File: src/rtl/taillight_pkg.sv
// Shared types and the input-to-mode decode used by the sequential tail-light controller.
package taillight_pkg;

    typedef enum logic [1:0] {
        MODE_IDLE,
        MODE_LEFT,
        MODE_RIGHT,
        MODE_HAZARD
    } mode_e;

    // Both turn stalks together are treated as a hazard request.
    function automatic mode_e decode_mode(input logic left, input logic right, input logic hazard);
        if (hazard || (left && right)) return MODE_HAZARD;
        else if (left)                 return MODE_LEFT;
        else if (right)                return MODE_RIGHT;
        else                           return MODE_IDLE;
    endfunction

endpackage

File: src/rtl/taillight_pwm.sv
// Free-running PWM counter producing the dimmed running-light enable.
module taillight_pwm #(
    parameter int PWM_BITS = 4,
    parameter int RUN_DUTY = 3
) (
    input  logic clk,
    input  logic rst,
    output logic dim
);

    localparam logic [PWM_BITS:0] DUTY = (PWM_BITS+1)'(RUN_DUTY);

    if (RUN_DUTY >= (1 << PWM_BITS)) begin : g_duty_check
        $error("taillight_pwm: RUN_DUTY must be below 2**PWM_BITS");
    end

    logic [PWM_BITS-1:0] cnt;

    always_ff @(posedge clk or negedge rst) begin
        if (!rst) cnt <= '0;
        else      cnt <= cnt + PWM_BITS'(1);
    end

    // Extra MSB keeps the compare unsigned and lets RUN_DUTY=0 mean never on.
    assign dim = ({1'b0, cnt} < DUTY);

endmodule

File: src/rtl/taillight_seq.sv
// Sequential tail-light controller: N lamps per side, inner-to-outer turn sequence,
// hazard flash, brake and PWM-dimmed running light, all from a single clock.
//
// mode        | meaning
// MODE_IDLE   | no turn; every lamp shows the steady (brake / dim / off) value
// MODE_LEFT   | left side lights ph innermost lamps; ph=0 gap shows steady value
// MODE_RIGHT  | right side lights ph innermost lamps; ph=0 gap shows steady value
// MODE_HAZARD | all lamps full on ph=1, all off ph=0; brake and runlight ignored
module taillight_seq
    import taillight_pkg::*;
#(
    parameter int LAMPS_PER_SIDE = 3,
    parameter int STEP_CYCLES    = 10,
    parameter int PWM_BITS       = 4,
    parameter int RUN_DUTY       = 3
) (
    input  logic                          clk,
    input  logic                          rst,
    input  logic                          left,
    input  logic                          right,
    input  logic                          brake,
    input  logic                          hazard,
    input  logic                          runlight,
    output logic [2*LAMPS_PER_SIDE-1:0]   lights,
    output logic [1:0]                    mode
);

    localparam int N     = LAMPS_PER_SIDE;
    localparam int PH_W  = $clog2(N + 1);
    localparam int PRE_W = $clog2(STEP_CYCLES);

    localparam logic [PRE_W-1:0] PRE_RELOAD = PRE_W'(STEP_CYCLES - 1);
    localparam logic [PH_W-1:0]  PH_LAST    = PH_W'(N);
    localparam logic [PH_W-1:0]  PH_ONE     = PH_W'(1);

    if (N < 2) begin : g_lamps_check
        $error("taillight_seq: LAMPS_PER_SIDE must be at least 2");
    end
    if (STEP_CYCLES < 2) begin : g_step_check
        $error("taillight_seq: STEP_CYCLES must be at least 2");
    end

    mode_e              mode_q, mode_d, mode_new;
    logic [PH_W-1:0]    ph_q, ph_d;
    logic [PRE_W-1:0]   pre_q, pre_d;
    logic               brake_q, run_q;
    logic [2*N-1:0]     lights_q, lights_d;
    logic               tick, steady, dim;

    taillight_pwm #(
        .PWM_BITS (PWM_BITS),
        .RUN_DUTY (RUN_DUTY)
    ) u_pwm (
        .clk (clk),
        .rst (rst),
        .dim (dim)
    );

    always_ff @(posedge clk or negedge rst) begin
        if (!rst) begin
            mode_q   <= MODE_IDLE;
            ph_q     <= '0;
            pre_q    <= PRE_RELOAD;
            brake_q  <= 1'b0;
            run_q    <= 1'b0;
            lights_q <= '0;
        end else begin
            mode_q   <= mode_d;
            ph_q     <= ph_d;
            pre_q    <= pre_d;
            brake_q  <= brake;
            run_q    <= runlight;
            lights_q <= lights_d;
        end
    end

    // Mode change outranks a coincident tick so a new sequence always restarts at one lamp.
    always_comb begin
        mode_new = decode_mode(left, right, hazard);
        tick     = (pre_q == '0);
        mode_d   = mode_new;
        pre_d    = tick ? PRE_RELOAD : pre_q - PRE_W'(1);
        ph_d     = ph_q;
        if (mode_new != mode_q) begin
            pre_d = PRE_RELOAD;
            ph_d  = (mode_new == MODE_IDLE) ? '0 : PH_ONE;
        end else if (tick) begin
            unique case (mode_q)
                MODE_LEFT, MODE_RIGHT: ph_d = (ph_q >= PH_LAST) ? '0 : ph_q + PH_ONE;
                MODE_HAZARD:           ph_d = (ph_q == '0) ? PH_ONE : '0;
                default:               ph_d = '0;
            endcase
        end
    end

    // While a turn side is sequencing its unlit lamps stay dark so the sweep stays visible.
    always_comb begin
        steady   = brake_q | (run_q & dim);
        lights_d = {2*N{steady}};
        unique case (mode_q)
            MODE_HAZARD: lights_d = {2*N{ph_q != '0}};
            MODE_LEFT: begin
                if (ph_q != '0) begin
                    for (int i = 0; i < N; i++) lights_d[N+i] = (PH_W'(i) < ph_q);
                end
            end
            MODE_RIGHT: begin
                if (ph_q != '0) begin
                    for (int i = 0; i < N; i++) lights_d[N-1-i] = (PH_W'(i) < ph_q);
                end
            end
            default: lights_d = {2*N{steady}};
        endcase
    end

    assign lights = lights_q;
    assign mode   = mode_q;

endmodule

File: config.mk
export PLATFORM = asap7
export DESIGN_NAME = taillight_seq
export DESIGN_NICKNAME = d
export VERILOG_FILES = /design/src/rtl/taillight_pkg.sv /design/src/rtl/taillight_pwm.sv /design/src/rtl/taillight_seq.sv
export SDC_FILE = /design/constraint.sdc
export NUM_CORES = 1
export LEC_CHECK = 0
export BUFFER_PORTS_ARGS = -buffer_cell BUFx2_ASAP7_75t_R
export CAP_MARGIN = 10
export CELL_PAD_IN_SITES_DETAIL_PLACEMENT = 0
export CELL_PAD_IN_SITES_GLOBAL_PLACEMENT = 1
export CORE_MARGIN = 1
export CORE_UTILIZATION = 46
export CORNER = TC
export DETAILED_ROUTE_END_ITERATION = 8
export PLACE_DENSITY_LB_ADDON = 0.1
export SETUP_SLACK_MARGIN = 5.0
export SYNTH_ARGS = -nofsm -noshare
export SYNTH_HDL_FRONTEND = slang
export SYNTH_HIERARCHICAL = 1
export SYNTH_MINIMUM_KEEP_SIZE = 0
export SYNTH_SLANG_ARGS = --single-unit
File: constraint.sdc
# times in ps, capacitances in fF
create_clock -name clk -period 241 [get_ports clk]
set_clock_uncertainty 15 [all_clocks]
set_input_delay 12.05 -clock clk [delete_from_list [all_inputs] [get_ports clk]]
set_output_delay 12.05 -clock clk [all_outputs]
set_load 3 [all_outputs]
==> metrics, run 1 <==
result of the run=complete, no violations; overall via count from detail_route=1048; cell area power density=9650 nW/um^2; buffers from clock root to sink, at most=2; total of fill cells in the finished design=173; endpoint required time on the critical path=270 ps; proportion of layout cells with a drive suffix above 1=50.0%; worst path arrival time=267 ps; floorplan row count=20; residual DRC count=0; maximum number of pins on one net before global-route repair=21; wire length of the first global-routing pass=437 um; portion of the post-synthesis area used by sequential elements=51.8%; total area of multi-input combinational cells=6.14 um^2; count of mapped cells out of synthesis=93; worst relative slew slack=70.3%; Yosys top cell by area=DFFASRHQNx1_ASAP7_75t_R; H-tree depth reported by CTS=1; clk slew on worst S/H paths=37 ps; relative area change from synthesis to final layout=41.2%; number of different library cells in the post-synthesis netlist=28; insertion delay of the later-clocked pin in the worst-skew pair=48 ps; highest-count cells in the layout ignoring fill and taps=BUFx2_ASAP7_75t_R, DFFASRHQNx1_ASAP7_75t_R, TIEHIx1_ASAP7_75t_R; Placement Cell Area=18.3 um^2; CTS Root Cell=BUFx2_ASAP7_75t_R; TritonCTS buffer count=3; number of max-cap violations=0; RSZ-0062 raised after global routing=true; final non-filler cell area=20.7 um^2; Max Clk Rate=4210 MHz; DIE HEIGHT=7.64 um; minimum clock period after layout=238 ps; per-instance average area after synthesis=0.157 um^2; number of endpoints failing setup at the final stage=0; number of global-route vias before repair=1004; starting density of the core=48.7%; number of nets at the end of the flow=170; Slew Limit Fails=0; crit path kind=reg -> reg; number of port buffers=14; number of warnings printed during yosys synthesis=33; startpoint types=flop; combined flip-flop and latch cell area=7.58 um^2; TritonCTS clock tree=built; count of cells along the worst hold path=4; via density per instance=5.19; transition at the pin with the smallest max-transition slack=95.0 ps; most common cell after layout, fill and taps aside=BUFx2_ASAP7_75t_R; IO Count=15; static leakage=0.0154 uW; top cells by area, synth=DFFASRHQNx1_ASAP7_75t_R, OA21x2_ASAP7_75t_R, XOR2x2_ASAP7_75t_R; drt pass-1 iters=2; Total Wirelength=254 um; routability cong.=0.490; gr ovfl total=0; Setup TNS=0 ps; total die area=58.4 um^2; Max rail drop VDD=0.00568 V; average routed wire per standard cell=1.26 um; number of hold violations in the final report=0; HPWL after DPL=180 um; number of flip-flops and latches in the synthesized netlist=20; CTS sink cnt=20; Core Region=30.0 um^2; Period Utilization, post-route=98.6%; Iteration-0 DRC Markers=23; Diodes inserted=0; Max Fanout on Critical Path=4; final antenna-violating net count=0; Crit. End Element=flop; die outline width=7.64 um; share of Yosys cell area claimed by the top area cell type=51.8%; classification of the worst-slack hold path=in -> reg; mapped cell area=14.6 um^2; Global Route Usage Sum=5.65%; depth of the worst register-to-register path=4
final cells by class:
cell class              instances  share of cell area, %
tie cells                      20                   4.23
clock inverters                 1                  0.353
repair buffers                 50                   19.5
flip-flops and latches         20                   36.7
multi-input cells              55                   29.7
inverters                      13                   2.82
well taps                      40                   5.64
clock buffers                   3                   1.06
flip-flops by register name, summed over array words and instances, names as in the netlist:
| signal | cells |
|---|---|
| u_pwm/cnt | 4 |
| lights | 6 |
| ph_q | 2 |
| brake_q | 1 |
| mode | 2 |
| pre_q | 4 |
| run_q | 1 |
Yosys cell counts (all sizes together):
master / count
AO21: 2
AOI21: 3
DFFASRHQN: 20
XNOR2: 1
OR2: 4
OR3: 3
MAJ: 2
AND4: 3
XOR2: 5
NOR3: 1
OR5: 1
NAND2: 3
BUF: 3
TIEHI: 2
NOR2: 3
AND5: 1
AND3: 3
OAI22: 4
OA21: 8
INV: 13
OA211: 2
AND2: 3
OAI21: 3
path summary, 6_finish.rpt:
| path | slack [ps] | endpoint | from |
|---|---|---|---|
| hold reg to reg | 53 | u_pwm/cnt[0] | u_pwm/cnt[0] |
| setup reg to reg | 3 | pre_q[2] | mode[0] |
| max in group asynchronous | 141 | pre_q[3] | rst |
| hold / removal | 4 | mode[1] | hazard |
| setup / recovery | 3 | pre_q[2] | mode[0] |
| min in group asynchronous | 15 | lights[3] | rst |
metrics by stage:
step	utilization (%)	setup WS [ps]	std cells	hold WS (ps)	power [uW]
2_1_floorplan	-	9.38	111	-29.6	132
3_3_place_gp	60.9	9.20	172	2.55	147
3_5_place_dp	60.9	7.18	172	2.59	148
4_1_cts	67.1	5.33	196	1.21	197
5_1_grt	68.8	2.75	202	2.91	207
6_report	68.8	3.44	202	4.21	199
critical path, stage by stage, from the launching register on:
cell                     delay, ps
DFFASRHQNx1_ASAP7_75t_R         84
XOR2x1_ASAP7_75t_R              33
AND4x2_ASAP7_75t_R              22
OR3x2_ASAP7_75t_R               39
OA211x2_ASAP7_75t_R             40
repair_timing:
| action | 4_1_cts | 5_1_grt |
|---|---|---|
| setup endpoints to repair | 3 | 4 |
| pin swaps | 3 | 0 |
| hold endpoints to repair | 24 | 1 |
| setup buffers | 3 | 5 |
| gates resized for setup | 2 | 1 |
| hold buffers | 17 | 1 |
kinds of logic (layout without fill, tap and decap cells):
group                      Yosys count  in the layout  share of synthesized area, %
buffers and inverters               16             67                          5.68
DFF                                 20             20                          51.8
xor gates and xnor gates             6              6                          6.67
adders and majority gates            2              2                          1.79
and+or+nand+nor                     25             25                          16.3
AOI/OAI and AO/OA                   22             22                          17.1
other                                2             20                         0.598
routing by layer:
metal | track usage (%) | vias up | wire (um)
M1 | - | 425 | -
M2 | 12.5 | 575 | 96
M3 | 11.6 | 41 | 136
M4 | 1.84 | 7 | 16
M5 | 1.73 | 0 | 5
M7 | 0 | - | 0
M6 | 0 | 0 | 0
power breakdown:
| part | internal (uW) | switching, uW | leakage [uW] |
|---|---|---|---|
| registers | 86.1 | 4.50 | 0.00359 |
| clock network | 14.7 | 31.8 | 0.000281 |
| logic | 32.0 | 30.3 | 0.0115 |
(Power assumes the default switching activity.)
==> run 2, diff against run 1 <==
--- a/config.mk
+++ b/config.mk
@@ -10,9 +10,10 @@
 export CELL_PAD_IN_SITES_DETAIL_PLACEMENT = 0
 export CELL_PAD_IN_SITES_GLOBAL_PLACEMENT = 1
 export CORE_MARGIN = 1
-export CORE_UTILIZATION = 46
+export CORE_UTILIZATION = 40
 export CORNER = TC
 export DETAILED_ROUTE_END_ITERATION = 8
+export GPL_ROUTABILITY_DRIVEN = 1
 export PLACE_DENSITY_LB_ADDON = 0.1
 export SETUP_SLACK_MARGIN = 5.0
 export SYNTH_ARGS = -nofsm -noshare
==> run 2 against run 1 <==
Against the previous run: core utilization shrank 12 points; count of clock-buffer cells in the layout rose by 1; setup slack better by 3.5 ps; largest power group unchanged; critical path type unchanged; combinational power fell by 7.7%; maximum frequency grew 1.5%; first-iteration DRC count decreased by 26%; largest cell class unchanged.
==> metrics, run 2 (same netlist as run 1, synthesis figures left out) <==
Diodes inserted=0 (unchanged); crit-path cells=XOR2x1 -> AND4x2 -> OR3x2 -> OA211x2; CTS Root Cell=BUFx2_ASAP7_75t_R; RSZ-0062 raised after global routing=true; Max stage delay cell, worst path=DFFASRHQNx1_ASAP7_75t_R; combinational cell fraction of total power=28.0% (-3.3 points); Slew Limit Fails=0 (unchanged); most common cell after layout, fill and taps aside=BUFx2_ASAP7_75t_R; Setup TNS=0 ps (unchanged); Detail Route M3 WL=117 um (-14%); Global Route Usage Sum=4.76% (-0.89 points); number of port buffers=14 (unchanged); crit path kind=reg -> reg; biggest cell delay along the critical path=83 ps (about the same); HPWL after DPL=177 um (-1.6%); number of max-cap violations=0 (unchanged); endpoint required time on the critical path=270 ps (about the same); TritonCTS clock tree=built; average routed wire per standard cell=1.20 um (-4.3%); switching fraction of total power=31.0% (-2.4 points); result of the run=complete, no violations; Crit. End Element=flop; IO Count=15 (unchanged); transition at the pin with the smallest max-transition slack=92.7 ps (-2.27 ps); power dissipated by switching net loads=63.8 uW (-4.1%); TritonCTS buffer count=3 (unchanged); via density per instance=4.99 (-3.7%); total die area=64.8 um^2 (+11%); M4 routed WL=16 um (unchanged); Cell Int Power=142 uW (+6.8%); part of the total power dissipated in the clock network=27.7% (+4.4 points); Iteration-0 DRC Markers=17 (-26%); startpoint types=flop; static leakage=0.0143 uW (-6.8%); Finished Core Util=56.5% (-12 points); Max Clk Rate=4270 MHz (+1.5%); Setup WS pre-CTS=7.49 ps (+0.314 ps); CTS sink cnt=20 (unchanged); minimum clock period after layout=234 ps (-3.45 ps); maximum number of pins on one net before global-route repair=21 (unchanged); highest-count cells in the layout ignoring fill and taps=BUFx2_ASAP7_75t_R, DFFASRHQNx1_ASAP7_75t_R, TIEHIx1_ASAP7_75t_R; Top Usage Layer GRT=M2; worst path arrival time=263 ps (-4 ps); buffers from clock root to sink, at most=2 (unchanged); post-layout worst setup margin=6.89 ps (+3.45 ps); drt pass-1 iters=2 (unchanged); starting density of the core=41.1% (-7.6 points); cell area power density=10200 nW/um^2 (+6.1%); global routing M3 resource utilization=9.52% (-2.1 points); Max rail drop VDD=0.00273 V (-52%); insertion delay of the later-clocked pin in the worst-skew pair=47 ps (about the same); Total Power=206 uW (+3.2%); dpl cells=175 (+1.7%); count of non-filler cells in the finished layout=197 (-2.5%); Total Wirelength=237 um (-6.7%); sequential power share=44.3% (-1.2 points); classification of the worst-slack hold path=in -> async; global-route track usage on M4=1.70% (-0.14 points); number of endpoints failing setup at the final stage=0 (unchanged); M2 capacity usage during global routing=9.98% (-2.5 points); worst reg-to-reg setup slack=7 ps (+3 ps); routability cong.=0.474 (-3.2%); residual DRC count=0 (unchanged); number of global-route vias before repair=893 (-11%); worst relative slew slack=71.0% (+0.71 points); clk slew on worst S/H paths=34 ps (-4 ps); Max Fanout on Critical Path=4 (unchanged); number of nets at the end of the flow=161 (-5.3%); wire length of the first global-routing pass=393 um (-10%); number of hold violations in the final report=0 (unchanged); Period Utilization, post-route=97.1% (-1.4 points); relative area change from synthesis to final layout=37.4%; Core Region=35.6 um^2 (+19%); H-tree depth reported by CTS=1 (unchanged); overall via count from detail_route=984 (-6.1%); max FFs per register=6 (unchanged); DRT M2 WL=96 um (unchanged); DIE HEIGHT=8.05 um (+5.3%); final antenna-violating net count=0 (unchanged); gr ovfl total=0 (unchanged); floorplan row count=22 (+10%); die outline width=8.05 um (+5.3%); total of fill cells in the finished design=190 (+9.8%); proportion of layout cells with a drive suffix above 1=47.1% (-2.9 points)
-- run 2: cell count changes in the layout (fill, tap and decap cells not counted), sizes merged --
cell,change
INV,-1
BUF,-8
-- run 2: timing repair --
| action | in CTS | in global routing |
|---|---|---|
| pin swaps | 4 | 1 |
| hold buffers | 17 | 0 |
| setup buffers | 1 | 0 |
| resized for setup | 2 | 0 |
| endpoints found under the setup margin | 3 | 2 |
| endpoints found under the hold margin | 24 | 0 |
-- run 2: power by group through the flow --
stage	Combinational [uW]	Clock, uW	Sequential (uW)
2_1_floorplan	37.4	0	94.4
3_3_place_gp	52.2	0	93.8
3_5_place_dp	52.8	0	93.7
4_1_cts	58.0	58.0	91.2
5_1_grt	60.7	59.9	91.5
6_report	57.5	57.0	91.2
-- run 2: worst max-delay path: cells and delay by family (launching register included) --
kind / cells / cell delay, ps
AO/OA/AOI/OAI: 1 / 38
XOR/XNOR: 1 / 33
flip-flops: 1 / 83
AND/OR/NAND/NOR: 2 / 62
-- run 2: per-layer routing --
metal,share of wire (%),vias to the layer above
M7,0,-
M6,0,0
M5,2.5,0
M4,6.8,8
M3,49,34
M2,41,535
M1,-,407
-- run 2: path summary, 6_finish.rpt --
| path | from | endpoint | depth (start not counted) |
|---|---|---|---|
| max in group asynchronous | rst | pre_q[0] | 4 |
| worst max register to register | mode[0] | pre_q[2] | 4 |
| min in group clk | hazard | mode[1] | 4 |
| worst min register to register | u_pwm/cnt[0] | u_pwm/cnt[0] | 1 |
| worst max-delay path | mode[0] | pre_q[2] | 4 |
| worst min-delay path | rst | mode[1] | 4 |
-- run 2: cell type report --
class / count / area (um^2) / share of cell area [%]
Inverter: 13 / 0.583 / 2.90
Tap cell: 44 / 1.28 / 6.38
Clock buffer: 4 / 0.394 / 1.96
Tie cell: 20 / 0.875 / 4.35
Timing Repair Buffer: 41 / 3.25 / 16.2
Sequential cell: 20 / 7.58 / 37.7
Multi-Input combinational cell: 55 / 6.14 / 30.5
-- run 2: stage by stage --
step / cell area [um^2] / hold WS [ps]
after global routing: 20.1 / 4.11
final: 20.1 / 1.58
after global placement: 18.3 / 2.67
after floorplan: 15.4 / -29.6
after CTS: 20.1 / 2.40
after detailed placement: 18.3 / 2.71
==> run 3, diff against run 2 <==
--- a/config.mk
+++ b/config.mk
@@ -15,7 +15,7 @@
 export DETAILED_ROUTE_END_ITERATION = 8
 export GPL_ROUTABILITY_DRIVEN = 1
 export PLACE_DENSITY_LB_ADDON = 0.1
-export SETUP_SLACK_MARGIN = 5.0
+export SETUP_SLACK_MARGIN = 40.0
 export SYNTH_ARGS = -nofsm -noshare
 export SYNTH_HDL_FRONTEND = slang
 export SYNTH_HIERARCHICAL = 1
==> run 3 against run 2 <==
Against the previous run: setup slack lost 0.98 ps; combinational power up 13%; register-to-register slack about the same; critical path type unchanged; die area did not move; wire length grew 3.4%; largest cell class unchanged; total power down 1.7%; core utilization up 4.8 points.
==> metrics, run 3 (same netlist as run 1, synthesis figures left out) <==
final antenna-violating net count=0 (unchanged); post-layout worst setup margin=5.92 ps (-0.975 ps); worst relative slew slack=71.3% (+0.24 points); DRT M2 WL=97 um (+1.0%); Total Wirelength=245 um (+3.4%); minimum clock period after layout=235 ps (+0.975 ps); starting density of the core=41.1% (unchanged); Period Utilization, post-route=97.5% (+0.40 points); TritonCTS clock tree=built; buffers from clock root to sink, at most=2 (unchanged); cell area power density=9270 nW/um^2 (-9.4%); transition at the pin with the smallest max-transition slack=91.9 ps (-0.781 ps); result of the run=complete, no violations; classification of the worst-slack hold path=in -> reg; Setup WS pre-CTS=7.38 ps (-0.108 ps); gr ovfl total=0 (unchanged); total die area=64.8 um^2 (unchanged); Global Route Usage Sum=5.05% (+0.30 points); CTS sink cnt=20 (unchanged); wire length of the first global-routing pass=430 um (+9.4%); max FFs per register=6 (unchanged); Max stage delay cell, worst path=DFFASRHQNx1_ASAP7_75t_R; clk slew on worst S/H paths=35 ps (+2 ps); number of nets at the end of the flow=172 (+6.8%); endpoint required time on the critical path=271 ps (about the same); drt pass-1 iters=2 (unchanged); global-route track usage on M4=1.57% (-0.13 points); RSZ-0062 raised after global routing=true; routability cong.=0.472 (-0.44%); total of fill cells in the finished design=209 (+10%); number of port buffers=14 (unchanged); most common cell after layout, fill and taps aside=BUFx2_ASAP7_75t_R; Max Fanout on Critical Path=4 (unchanged); maximum number of pins on one net before global-route repair=21 (unchanged); worst path arrival time=265 ps (+2 ps); dpl cells=176 (+0.57%); IO Count=15 (unchanged); Total Power=202 uW (-1.7%); Detail Route M3 WL=124 um (+6.0%); crit-path cells=XOR2x1 -> AND4x2 -> OR3x2 -> OA211x2; number of max-cap violations=0 (unchanged); Setup TNS=0 ps (unchanged); average routed wire per standard cell=1.18 um (-2.1%); Slew Limit Fails=0 (unchanged); number of hold violations in the final report=0 (unchanged); M2 capacity usage during global routing=10.9% (+0.93 points); overall via count from detail_route=1054 (+7.1%); die outline width=8.05 um (unchanged); M4 routed WL=16 um (unchanged); Crit. End Element=flop; floorplan row count=22 (unchanged); Max Clk Rate=4250 MHz (-0.41%); Diodes inserted=0 (unchanged); global routing M3 resource utilization=10.2% (+0.63 points); count of non-filler cells in the finished layout=208 (+5.6%); proportion of layout cells with a drive suffix above 1=51.8% (+4.8 points); HPWL after DPL=172 um (-3.1%); insertion delay of the later-clocked pin in the worst-skew pair=47 ps (about the same); biggest cell delay along the critical path=86 ps (+2 ps); startpoint types=flop; relative area change from synthesis to final layout=49.0%; CTS Root Cell=BUFx2_ASAP7_75t_R; crit path kind=reg -> reg; highest-count cells in the layout ignoring fill and taps=BUFx2_ASAP7_75t_R, DFFASRHQNx1_ASAP7_75t_R, TIEHIx1_ASAP7_75t_R; number of endpoints failing setup at the final stage=0 (unchanged); Core Region=35.6 um^2 (unchanged); final non-filler cell area=21.8 um^2 (+8.5%); static leakage=0.0174 uW (+21%); via density per instance=5.07 (+1.4%); TritonCTS buffer count=3 (unchanged); Iteration-0 DRC Markers=25 (+8); Top Usage Layer GRT=M2; residual DRC count=0 (unchanged); H-tree depth reported by CTS=1 (unchanged); DIE HEIGHT=8.05 um (unchanged); number of global-route vias before repair=1022 (+14%); Placement Cell Area=18.4 um^2 (+0.16%); Max rail drop VDD=0.00299 V (+9.5%)
## run 3: layout make-up
class / count / area [um^2] / area share, %
sequential: 20 / 7.58 / 34.8
multi-input combinational: 55 / 6.31 / 28.9
timing repair buffer: 52 / 4.84 / 22.2
tap: 44 / 1.28 / 5.88
tie: 20 / 0.875 / 4.01
inverter: 13 / 0.627 / 2.87
clock buffer: 3 / 0.219 / 1.00
clock inverter: 1 / 0.0729 / 0.334
## run 3: what timing repair did
action | 4_1_cts | 5_1_grt
hold buffers | 18 | 0
setup endpoints to repair | 14 | 14
hold endpoints to repair | 24 | 0
pin swaps | 11 | 11
gates resized for setup | 12 | 10
setup buffers | 8 | 2
## run 3: routing by layer
metal | share of wire [%] | up-vias
M7 | 0 | -
M6 | 0 | 0
M5 | 2.9 | 0
M4 | 6.5 | 8
M3 | 51 | 43
M2 | 40 | 574
M1 | - | 429
## run 3: worst paths after layout
check / start / slack (ps) / endpoint / depth (start not counted)
worst max-delay path: mode[0] / 6 / pre_q[2] / 4
worst min register to register: u_pwm/cnt[0] / 53 / u_pwm/cnt[0] / 1
min in group asynchronous: rst / 15 / u_pwm/cnt[3] / 5
max in group asynchronous: rst / 143 / pre_q[0] / 5
worst min-delay path: hazard / 6 / mode[1] / 4
worst max register to register: mode[0] / 6 / pre_q[2] / 4
## run 3: critical path, delay by kind of cell, from the launching register on
kind / cells / cell delay, ps
simple gates: 2 / 60
compound gates: 1 / 38
flops: 1 / 86
xor+xnor: 1 / 34
## run 3: through the flow
stage,util [%],hold WS (ps)
global route,61.3,4.27
detailed placement,51.6,2.82
CTS,59.5,4.64
global placement,51.6,2.63
floorplan,-,-29.6
finish,61.3,5.63
## run 3: power breakdown
group / switching, uW / total, uW / internal [uW]
Clock: 31.9 / 46.5 / 14.7
Sequential: 4.66 / 90.8 / 86.2
Combinational: 30.6 / 64.8 / 34.3
